File: config.mk
export PLATFORM = asap7
export DESIGN_NAME = fetch_queue
export DESIGN_NICKNAME = d
export VERILOG_FILES = /design/src/rtl/fetch_queue.sv
export SDC_FILE = /design/constraint.sdc
export NUM_CORES = 1
export LEC_CHECK = 0
export BUFFER_PORTS_ARGS = -buffer_cell BUFx4_ASAP7_75t_R
export CORE_MARGIN = 1
export CORE_UTILIZATION = 48
export CORNER = BC
export CTS_CLUSTER_DIAMETER = 30
export DETAILED_ROUTE_END_ITERATION = 12
export PLACE_DENSITY = 0.69
export SLEW_MARGIN = 20
export SYNTH_ARGS = -nofsm -noshare
export SYNTH_HDL_FRONTEND = slang
export SYNTH_SLANG_ARGS = --single-unit
File: constraint.sdc
# times in ps, capacitances in fF
create_clock -name clk -period 427 [get_ports clk]
set_clock_uncertainty 15 [all_clocks]
set_input_delay 85.4 -clock clk [delete_from_list [all_inputs] [get_ports clk]]
set_output_delay 85.4 -clock clk [all_outputs]
set_load 1 [all_outputs]
File: src/rtl/fetch_queue.sv
// fetch_queue
//
// Instruction prefetch queue between a synchronous instruction ROM and the
// IF/ID pipeline register. It owns the fetch PC and issues one sequential ROM
// read at a time while there is room. Fetched {instruction, PC} pairs are
// buffered in a circular queue of DEPTH entries. The head entry is presented
// through a valid/ready handshake. A taken branch (flush) discards the
// buffered entries and any in-flight fetch, then restarts fetch at the
// branch target.
//
// State table:
//   IDLE     | reset, or go low with no read outstanding
//   RUN      | fetching or draining
//   REDIRECT | the single cycle after a flush; fetch_pc already holds target
//
// Ports:
//   clk             in   clock, rising edge
//   reset           in   synchronous active-low reset
//   go              in   fetch enable
//   rom_read_enable out  ROM read request this cycle
//   rom_addr        out  ROM read address (fetch PC)
//   rom_inst        in   ROM data, valid the cycle after the request
//   flush           in   taken branch; redirect fetch
//   flush_addr      in   branch target
//   out_valid       out  head entry valid
//   out_ready       in   consumer accepts head
//   out_inst        out  head instruction (0 when empty)
//   out_pc          out  head PC (0 when empty)
//   count           out  occupied entries

module fetch_queue #(
  parameter int unsigned           XLEN     = 32,
  parameter int unsigned           DEPTH    = 4,
  parameter logic [XLEN-1:0]       RESET_PC = '0,
  parameter logic [XLEN-1:0]       PC_STEP  = XLEN'(4)
) (
  input  logic                         clk,
  input  logic                         reset,
  input  logic                         go,
  output logic                         rom_read_enable,
  output logic [XLEN-1:0]              rom_addr,
  input  logic [XLEN-1:0]              rom_inst,
  input  logic                         flush,
  input  logic [XLEN-1:0]              flush_addr,
  output logic                         out_valid,
  input  logic                         out_ready,
  output logic [XLEN-1:0]              out_inst,
  output logic [XLEN-1:0]              out_pc,
  output logic [$clog2(DEPTH+1)-1:0]   count
);

  localparam int CW = $clog2(DEPTH + 1);
  localparam int PW = $clog2(DEPTH);

  typedef enum logic [1:0] {
    IDLE     = 2'd0,
    RUN      = 2'd1,
    REDIRECT = 2'd2
  } state_t;

  state_t          state;
  logic [XLEN-1:0] fetch_pc;
  logic [XLEN-1:0] req_pc;
  logic            inflight;
  logic [PW-1:0]   head;
  logic [PW-1:0]   tail;

  logic [XLEN-1:0] q_inst [DEPTH];
  logic [XLEN-1:0] q_pc   [DEPTH];

  logic            deq;
  logic            wr;
  logic            issue;
  logic [CW:0]     demand;

  assign out_valid = (count != '0);
  assign deq       = out_valid & out_ready & ~flush;

  // Slots already committed (buffered plus the outstanding read) after this
  // cycle's dequeue; one extra bit so DEPTH itself is representable.
  assign demand = {1'b0, count} + (CW+1)'(inflight) - (CW+1)'(deq);

  // The REDIRECT cycle may issue: the queue is already empty and fetch_pc
  // already holds the target, which gives the target at the head in F+3.
  // Reading during reset is suppressed since the response would be dropped.
  assign issue = reset & go & ~flush & (demand < (CW+1)'(DEPTH));

  assign rom_read_enable = issue;
  assign rom_addr        = fetch_pc;

  // A response arriving in a flush cycle belongs to the discarded path.
  assign wr = inflight & ~flush;

  assign out_inst = out_valid ? q_inst[head] : '0;
  assign out_pc   = out_valid ? q_pc[head]   : '0;

  always_ff @(posedge clk) begin
    if (!reset) begin
      state    <= IDLE;
      fetch_pc <= RESET_PC;
      req_pc   <= RESET_PC;
      inflight <= 1'b0;
      head     <= '0;
      tail     <= '0;
      count    <= '0;
    end else if (flush) begin
      state    <= REDIRECT;
      fetch_pc <= flush_addr;
      inflight <= 1'b0;
      head     <= '0;
      tail     <= '0;
      count    <= '0;
    end else begin
      // At most one read outstanding: a response cycle clears inflight
      // unless a new read goes out in the same cycle.
      inflight <= issue;
      if (issue) begin
        req_pc   <= fetch_pc;
        fetch_pc <= fetch_pc + PC_STEP;
      end

      if (wr)  tail <= tail + PW'(1);
      if (deq) head <= head + PW'(1);
      count <= count + CW'(wr) - CW'(deq);

      case (state)
        IDLE:     if (go) state <= RUN;
        RUN:      if (!go && !inflight) state <= IDLE;
        REDIRECT: state <= go ? RUN : IDLE;
        default:  state <= IDLE;
      endcase
    end
  end

  // Storage has no reset; entries are only visible through count.
  always_ff @(posedge clk) begin
    if (reset && wr) begin
      q_inst[tail] <= rom_inst;
      q_pc[tail]   <= req_pc;
    end
  end

endmodule

==> qor.yml, run 1 <==
outcome:
  run_status: "finished, final reports clean"
placed_design:
  portBuffers: 169
  placed_area_um2: 241.7
  gp_congestion: 0.5344
  hpwl_um: 2992
  dp_cells: 1998
cts:
  htreeDepth: 1
  cts_root_buffer: "BUFx8"
  ctsHoldBuffers: 0
  clk_latency_ps: 69
  postCtsSetupRepairBufs: 0
  post_cts_resize_count: 0
  clkSinkCount: 330
  cts_tree: "done"
  cts_buffers: 18
  clock_path_buffers: 3
  clk_pin_slew_ps: 15
drt:
  drc: 0
  routed_wl_um: 4630
  top_layer_used: "M5"
  dr_wl_m4_um: 432
  drtAntennaViolNets: 0
  first_pass_iters: 4
  vias: 15280
  viasPerCell: 7.528
  wl_m2_um: 1931
  avgRoutedWirePerCell_um: 2.281
  dr_wl_m3_um: 2188
  drt_iter0_markers: 387
yosys:
  ys_ff_latch: 330
  ys_seq_area_frac: 0.4239
  synth_warnings: 1
  synth_area_per_cell_um2: 0.1272
  synth_nets: 1855
  netlist_area_um2: 227.0
  synthAdderAreaFrac: 0.0008993
  synth_comb_area_leader: "compound AO/OA/AOI/OAI gates"
  synthDistinctLibCells: 35
  synthXorXnorAreaFrac: 0.008607
  synth_compound_area_frac: 0.2661
  post_synth_inst_count: 1785
  synth-simple-area-share: 0.2185
pwr:
  swShare: 0.2448
  power_density_nw_per_um2: 11440
  combinationalPowerShare: 0.161
  max-vdd-ir-drop_v: 0.006156
  p_int_mw: 2.157
  pwr-share-clk: 0.324
  p_leak_nw: 177.6
  power_frac_seq: 0.515
  p_sw_mw: 0.6993
sta:
  fin_crit_ps: 389.9
  setup-violations-final: 0
  max_clock_freq_mhz: 2565
  rsz0062_at_grt: "false"
  slew_headroom: 0.4193
  finalSetupTns_ps: 0
  finalCritPeriodShare: 0.9131
  tightest_slew_ps: 185.8
  whs_ps: 21.44
  slew_viol_final: 0
  hold_violations: 0
final_layout:
  layout_common_cells: "329 x DFFHQNx1, 238 x NAND2x1, 179 x INVx1, 169 x BUFx4, 162 x OA211x2"
  instances_no_fill: 2030
  drive_gt1_frac: 0.3866
  final_util: 0.5324
  final_common_cell: "DFFHQNx1"
  fin_area_um2: 249.6
  nNetsFinal: 1928
  syn_to_final_growth_pct: 9.976
  num_antenna_cells: 0
setup_path:
  critPathLaunchType: "flip-flop"
  critPathRequiredTime_ps: 327
  ff2ff_path_depth: 6
  r2r_slack_ps: 125
  arrival_ps: 290
  critPathKind: "flip-flop to output port"
  cp-end-kind: "output port"
  regToRegEndpoint: "rom_addr[8]$_SDFFE_PN0P_"
  cp_max_fo: 40
  crit-reg2reg-launch: "inflight$_SDFF_PP0_"
die:
  die_h_um: 23.75
  core_um2: 468.9
  io_pins: 170
  die_area_um2: 563.8
  initial_core_util: 0.4841
  row_count: 80
  die_w_um: 23.75
min_path:
  hold_path_end: "q_inst[0][14]$_DFFE_PP_"
  hold_path_depth: 2
  hold_path_class: "primary input to flip-flop"
  min_from: "rom_inst[14]"
global_route:
  grt_pass1_wl_um: 7205
  grt_use_total: 0.09652
  grt_max_degree: 97
  grt_overflow_total: 0
  grt_pass1_vias: 13840
job:
  drv_cap: 0
-- metrics by stage --
step,power [mW],setup slack (ps)
CTS,2.869,41.93
detailed placement,1.972,85.86
floorplan,1.867,99.75
global route,2.925,29.59
finish,2.856,37.10
global placement,1.966,91.74
-- state kept, by name, indices dropped and copies added (netlist names), named ones only --
| name | flops |
|---|---|
| q_inst | 128 |
| q_pc | 128 |
| req_pc | 32 |
| rom_addr | 32 |
| count | 3 |
| head | 2 |
| tail | 2 |
| inflight | 1 |
-- layer usage --
metal  track usage  up-vias
M2          0.2372     8420
M5         0.01119        0
M4         0.02668       83
M6               0        0
M7               0        -
M3          0.1948      702
M1               -     6077
-- worst max-delay path, cell delays in order (launching register included) --
cell	delay [ps]
DFFHQNx3	90
BUFx3	46
OA211x2	34
OA21x2	18
BUFx4	18
-- cell families after synthesis --
| family | count (synthesis) |
|---|---|
| compound gates | 563 |
| simple gates | 554 |
| flops | 330 |
| buf+inv | 325 |
| xor+xnor | 12 |
| fa+ha+maj | 1 |
-- synth_stat cells --
library cell | count | area, um2
AO21x1 | 143 | 12.51
OR3x4 | 3 | 0.3937
AND3x1 | 22 | 1.925
FAx1 | 1 | 0.2041
OAI21x1 | 9 | 1.050
OR5x1 | 6 | 0.6998
BUFx3 | 4 | 0.3499
NAND2x1 | 238 | 20.82
AO22x2 | 1 | 0.1458
AOI21x1 | 72 | 8.398
AO22x1 | 11 | 1.443
AOI211x1 | 2 | 0.3499
NOR2x1 | 82 | 7.173
XNOR2x2 | 8 | 1.283
AND2x2 | 149 | 13.03
DFFHQNx1 | 330 | 96.23
OA33x2 | 3 | 0.4374
AND5x1 | 6 | 0.6998
OA31x2 | 4 | 0.8748
BUFx2 | 141 | 10.28
OR4x1 | 15 | 1.531
BUFx6f | 1 | 0.1458
AO31x2 | 1 | 0.2333
OR4x2 | 1 | 0.1166
AO32x1 | 7 | 0.8165
AND4x1 | 3 | 0.3062
AO221x1 | 3 | 0.4374
OA211x2 | 162 | 18.90
XOR2x2 | 2 | 0.3208
OR3x1 | 18 | 1.575
INVx1 | 179 | 7.829
XNOR2x1 | 2 | 0.3499
OR2x2 | 6 | 0.5249
OA21x2 | 145 | 14.80
NOR3x1 | 5 | 0.8019
-- area by class of cell --
cell class | instances | area, um2
flip-flops and latches | 330 | 96.26
inverters | 179 | 7.829
clock inverters | 4 | 0.3499
multi-input cells | 1130 | 112.3
repair buffers | 199 | 20.63
clock buffers | 28 | 7.611
well taps | 160 | 4.666
fillers | 2449 | 219.3
-- worst max path at each step --
stage | from | end | slack [ps] | cells after the start
finish | flip-flop | out_inst[21] | 37 | 4
CTS | flip-flop | out_inst[24] | 42 | 4
global route | flip-flop | out_inst[21] | 30 | 4
floorplan | reset | rom_read_enable | 100 | 6
detailed placement | flush | rom_addr[8]$_SDFFE_PN0P_ | 86 | 7
global placement | flush | rom_addr[8]$_SDFFE_PN0P_ | 92 | 7
-- power by group through the flow --
stage / Sequential (mW) / Clock, mW / Combinational, mW
2_1_floorplan: 1.50 / 0 / 0.370
3_3_place_gp: 1.51 / 0 / 0.456
3_5_place_dp: 1.51 / 0 / 0.460
4_1_cts: 1.47 / 0.933 / 0.462
5_1_grt: 1.48 / 0.963 / 0.484
6_report: 1.47 / 0.924 / 0.460
Note: power is estimated with default switching activity, not from simulation.
==> run 2, diff against run 1 <==
--- a/config.mk
+++ b/config.mk
@@ -5,6 +5,7 @@
 export SDC_FILE = /design/constraint.sdc
 export NUM_CORES = 1
 export LEC_CHECK = 0
+export ABC_AREA = 1
 export BUFFER_PORTS_ARGS = -buffer_cell BUFx4_ASAP7_75t_R
 export CORE_MARGIN = 1
 export CORE_UTILIZATION = 48
==> run 2 against run 1 <==
Compared with the run above:
- sequential share of layout area fell by 0.47 points
- count of clock-buffer cells in the layout fell by 2
- routed wire length fell by 4.0%
- non-clock buffer count rose by 17
- sequential cell count did not move
- cell area rose by 1.2%
- synthesized area rose by 0.75%
- fmax fell by 5.4%
- via count fell by 2.6%
- global-route usage fell by 0.24 points
==> qor.yml, run 2 <==
yosys:
  yosysTopAreaCell: "DFFHQNx1"
  synth_top_area_frac: 0.4208
  synthAdderAreaFrac: 0.0008926
  ys_ff_latch: 330
  yosysMostFrequentCell: "DFFHQNx1"
  synthXorXnorAreaFrac: 0.008416
  netlist_area_um2: 228.7
  synth-simple-area-share: 0.1878
  synth_warnings: 1
  synth_compound_area_frac: 0.3171
  ys_async_sr_fraction: 0
  synthDistinctLibCells: 30
  ys.flop_type: "DFFHQNx1"
  ys_seq_area_frac: 0.4208
  synthTopCellsByArea: "DFFHQNx1 42%, OA21x2 12%, NAND2x1 12%"
  synth_nets: 1792
  synth_area_per_cell_um2: 0.1328
  synth_comb_area_leader: "compound AO/OA/AOI/OAI gates"
  post_synth_inst_count: 1722
  yosys-top-cells-count: "330 x DFFHQNx1, 308 x NAND2x1, 271 x AO21x1, 270 x OA21x2, 117 x BUFx2"
final_layout:
  nNetsFinal: 1898
  drive_gt1_frac: 0.3435
  syn_to_final_growth_pct: 10.50
  layout_common_cells: "328 x DFFHQNx1, 308 x NAND2x1, 271 x AO21x1, 270 x OA21x2, 169 x BUFx4"
  reg.largest.list: "q_inst: 128 flops, q_pc: 128 flops"
  instances_no_fill: 1997
  num_antenna_cells: 0
  multi_input_area_um2: 117.7
  final_util: 0.5376
  final_common_cell: "DFFHQNx1"
  fillers: 2392
  ff_latch_area_um2: 96.26
min_path:
  min_from: "rom_inst[4]"
  hold_path_class: "primary input to flip-flop"
cts:
  cts_root_buffer: "BUFx8"
  cts_buffers: 18
  cts_tree: "done"
  htreeDepth: 1
  clock_path_buffers: 3
  clk_pin_slew_ps: 20
  postCtsSetupRepairBufs: 0
  clkSinkCount: 330
  clk_latency_ps: 67
setup_path:
  crit-reg2reg-launch: "count[1]$_SDFF_PP0_"
  critPathLaunchType: "flip-flop"
  critPathKind: "flip-flop to output port"
  arrival_ps: 312
  cp_max_fo: 33
  critPathRequiredTime_ps: 327
  cp-end-kind: "output port"
placed_design:
  dp_cells: 1968
  gp_congestion: 0.5292
  hpwl_um: 3008
  portBuffers: 169
sta:
  hold_violations: 0
  whs_ps: 21.39
  slew_headroom: 0.5900
  setup-violations-final: 0
  rsz0062_at_grt: "false"
  slew_viol_final: 0
  fin_crit_ps: 412.3
  tightest_slew_ps: 131.2
  finalCritPeriodShare: 0.9655
  finalSetupTns_ps: 0
  max_clock_freq_mhz: 2426
global_route:
  m4_usage: 0.02365
  grt_busiest_layer: "M2"
  use_m2: 0.2408
  grt_pass1_vias: 13740
  grt_max_degree: 61
  grt_pass1_wl_um: 7086
  grt_util_m3: 0.1823
  grt_overflow_total: 0
  grt_use_total: 0.09415
drt:
  viasPerCell: 7.455
  vias: 14890
  first_pass_iters: 6
  drt_iter0_markers: 253
  drc: 0
  avgRoutedWirePerCell_um: 2.227
  drtAntennaViolNets: 0
  routed_wl_um: 4447
pwr:
  p_leak_nw: 161.0
  max-vdd-ir-drop_v: 0.005477
  power_density_nw_per_um2: 10550
die:
  initial_core_util: 0.4865
  core_um2: 470.1
  die_w_um: 23.83
  row_count: 80
  io_pins: 170
  die_area_um2: 567.7
  die_h_um: 23.83
outcome:
  run_status: "finished, final reports clean"
job:
  drv_cap: 0
## run 2: cell types whose count changed after synthesis, sizes merged, moves of 16 or more
cell / previous run / this run
OA211: 162 / 1
AOI21: 72 / 114
NAND2: 238 / 312
OR3: 21 / 0
BUF: 146 / 130
OA21: 145 / 270
AO21: 143 / 271
AND2: 149 / 30
INV: 179 / 90
AOI211: 2 / 32
## run 2: metal layers
layer,up-vias,wire length (um)
M1,5943,-
M2,8183,1898
M3,664,2070
M4,97,380
M5,0,97
M6,0,0
M7,-,0
## run 2: kinds of logic after synthesis
kind of cell | Yosys count
AOI/OAI and AO/OA | 707
xor gates and xnor gates | 12
adders and majority gates | 1
buffers and inverters | 220
DFF | 330
and+or+nand+nor | 452
## run 2: critical path, cell delays in order, from the launching register on
cell and delay (ps):
DFFHQNx2 64, INVx3 38, BUFx6f 33, AO21x1 23, AO21x1 18, AOI21x1 10
BUFx4 23
## run 2: cell type report
type / count / area share
Clock buffer: 26 / 0.02619
Clock inverter: 3 / 0.001962
Inverter: 90 / 0.01748
Multi-Input combinational cell: 1172 / 0.4658
Sequential cell: 330 / 0.3809
Tap cell: 160 / 0.01846
Timing Repair Buffer: 216 / 0.08914
## run 2: worst paths after layout
kind	to	slack (ps)	cells past startpoint
setup / recovery	out_pc[9]	15	6
hold reg to reg	req_pc[3]$_SDFFE_PN0P_	25	1
hold / removal	q_inst[3][4]$_DFFE_PP_	21	2
setup reg to reg	req_pc[24]$_SDFFE_PN0P_	97	10
## run 2: through the flow
step / instance area [um2] / power, mW / setup slack (ps)
6_report: 252.7 / 2.666 / 14.72
5_1_grt: 252.7 / 2.733 / 1.600
4_1_cts: 252.7 / 2.682 / 0.9752
3_5_place_dp: 245.5 / 1.866 / 68.75
3_3_place_gp: 245.5 / 1.862 / 70.23
2_1_floorplan: 228.7 / 1.786 / 98.71
## run 2: power breakdown
group	internal, mW	switching [mW]
clock	0.433	0.404
combinational	0.270	0.185
sequential	1.30	0.0752
## run 2: repair_timing
action	in CTS	in global routing
endpoints found under the setup margin	0	57
resized for setup	0	3
endpoints found under the hold margin	0	0
hold buffers	0	0
==> run 3, diff against run 2 <==
--- a/config.mk
+++ b/config.mk
@@ -6,13 +6,15 @@
 export NUM_CORES = 1
 export LEC_CHECK = 0
 export ABC_AREA = 1
-export BUFFER_PORTS_ARGS = -buffer_cell BUFx4_ASAP7_75t_R
+export BUFFER_PORTS_ARGS = -buffer_cell BUFx2_ASAP7_75t_R
+export CAP_MARGIN = 20
 export CORE_MARGIN = 1
 export CORE_UTILIZATION = 48
 export CORNER = BC
 export CTS_CLUSTER_DIAMETER = 30
 export DETAILED_ROUTE_END_ITERATION = 12
 export PLACE_DENSITY = 0.69
+export SKIP_CTS_REPAIR_TIMING = 1
 export SLEW_MARGIN = 20
 export SYNTH_ARGS = -nofsm -noshare
 export SYNTH_HDL_FRONTEND = slang
==> run 3 against run 2 <==
Compared with the run above:
- global-route usage fell by 0.075 points
- utilization fell by 0.97 points
- clock power rose by 8.0%
- fmax rose by 1.7%
- register-to-register slack barely moved
- cell count rose by 0.10%
- routed wire length fell by 0.13%
- critical endpoint is now out_pc[6]
- largest cell class unchanged
- highest routed layer unchanged
==> qor.yml, run 3 (same netlist as run 2, synthesis figures left out) <==
outcome:
  run_status: "finished, final reports clean"
global_route:
  grt_max_degree: 129
  grt_use_total: 0.09340
  grt_pass1_wl_um: 7048
  grt_pass1_vias: 13840
  grt_overflow_total: 0
final_layout:
  num_antenna_cells: 0
  final_common_cell: "DFFHQNx1"
  nNetsFinal: 1898
  drive_gt1_frac: 0.3442
  layout_common_cells: "328 x DFFHQNx1, 308 x NAND2x1, 271 x AO21x1, 270 x OA21x2, 169 x BUFx2"
  syn_to_final_growth_pct: 8.505
  reg.largest.list: "q_inst: 128 flops, q_pc: 128 flops"
  final_util: 0.5279
  fillers: 2364
  instances_no_fill: 1999
  fin_area_um2: 248.1
pwr:
  power_density_nw_per_um2: 10950
  p_leak_nw: 155.6
  total_power_mw: 2.717
  max-vdd-ir-drop_v: 0.006905
sta:
  finalCritPeriodShare: 0.9496
  slew_headroom: 0.3496
  rsz0062_at_grt: "false"
  tightest_slew_ps: 208.1
  fin_crit_ps: 405.5
  slew_viol_final: 0
  setup-violations-final: 0
  hold_violations: 0
  max_clock_freq_mhz: 2466
  finalSetupTns_ps: 0
setup_path:
  critPathLaunchType: "flip-flop"
  cp-end-kind: "output port"
  r2r_slack_ps: 98
  path_common_cell: "AO21x1"
  critPathRequiredTime_ps: 327
  cp_slowest_stage_delay_ps: 47
  arrival_ps: 305
  ff2ff_path_depth: 10
  critPathKind: "flip-flop to output port"
  crit_slowest_cell: "DFFHQNx2"
  crit-reg2reg-launch: "count[1]$_SDFF_PP0_"
  path_cells: "INVx3 > BUFx6f > AO21x1 > AO21x1 > AOI21x1 > BUFx2"
  cp_max_fo: 52
  regToRegEndpoint: "rom_addr[16]$_SDFFE_PN0P_"
cts:
  cts_tree: "done"
  clk_pin_slew_ps: 16
  cts_root_buffer: "BUFx8"
  cts_buffers: 18
  clk_latency_ps: 68
  clock_path_buffers: 3
  htreeDepth: 1
  clkSinkCount: 330
drt:
  wl_m2_um: 1897
  drt_iter0_markers: 175
  first_pass_iters: 4
  routed_wl_um: 4441
  avgRoutedWirePerCell_um: 2.222
  dr_wl_m3_um: 2068
  drc: 0
  top_layer_used: "M5"
  drtAntennaViolNets: 0
  viasPerCell: 7.426
  vias: 14850
  dr_wl_m4_um: 360
die:
  io_pins: 170
  die_w_um: 23.83
  initial_core_util: 0.4865
  row_count: 80
  core_um2: 470.1
  die_h_um: 23.83
  die_area_um2: 567.7
placed_design:
  hpwl_um: 2987
  placed_area_um2: 240.4
  portBuffers: 169
  dp_cells: 1968
  gp_congestion: 0.5203
min_path:
  hold_path_class: "primary input to flip-flop"
  min_from: "flush_addr[1]"
  hold_path_depth: 2
  hold_path_end: "rom_addr[1]$_SDFFE_PN0P_"
job:
  drv_cap: 0
run 3: routing by layer:
layer,global-route usage,up-vias
M7,0,-
M6,0,0
M5,0.01533,0
M4,0.02468,98
M3,0.1833,640
M2,0.2326,8162
M1,-,5945
run 3: layout make-up:
class,count,area [um2],share of cell area
Tap cell,160,4.666,0.01880
Timing Repair Buffer,216,17.36,0.06998
Inverter,90,4.374,0.01763
Clock buffer,29,7.582,0.03055
Multi-Input combinational cell,1172,117.7,0.4744
Sequential cell,330,96.26,0.3879
Clock inverter,2,0.1750,0.0007051
run 3: where the power goes:
part	internal, mW	switching, mW
Combinational	0.253	0.186
Sequential	1.30	0.0754
Clock	0.494	0.411
Total	2.05	0.672
run 3: worst max-delay path by stage:
stage / slack (ps) / to / start / cells past startpoint
6_report: 22 / out_pc[6] / flip-flop / 6
5_1_grt: 16 / out_inst[2] / count[1]$_SDFF_PP0_ / 5
4_1_cts: 32 / out_pc[30] / count[1]$_SDFF_PP0_ / 5
3_5_place_dp: 61 / rom_addr[16]$_SDFFE_PN0P_ / flush / 12
3_3_place_gp: 65 / rom_addr[16]$_SDFFE_PN0P_ / flush / 12
2_1_floorplan: 99 / rom_read_enable / flush / 9
run 3: worst max-delay path: cells and delay by family, from the launching register on:
kind,cells,cell delay [ps]
AO/OA/AOI/OAI,3,54
buffers and inverters,3,81
flip-flops,1,47
run 3: per-stage QoR:
| stage | hold slack (ps) | setup WS (ps) |
|---|---|---|
| 2_1_floorplan | 24.04 | 98.71 |
| 3_3_place_gp | 25.16 | 65.35 |
| 3_5_place_dp | 25.09 | 61.31 |
| 4_1_cts | 13.64 | 31.86 |
| 5_1_grt | 11.94 | 15.58 |
| 6_report | 15.41 | 21.54 |
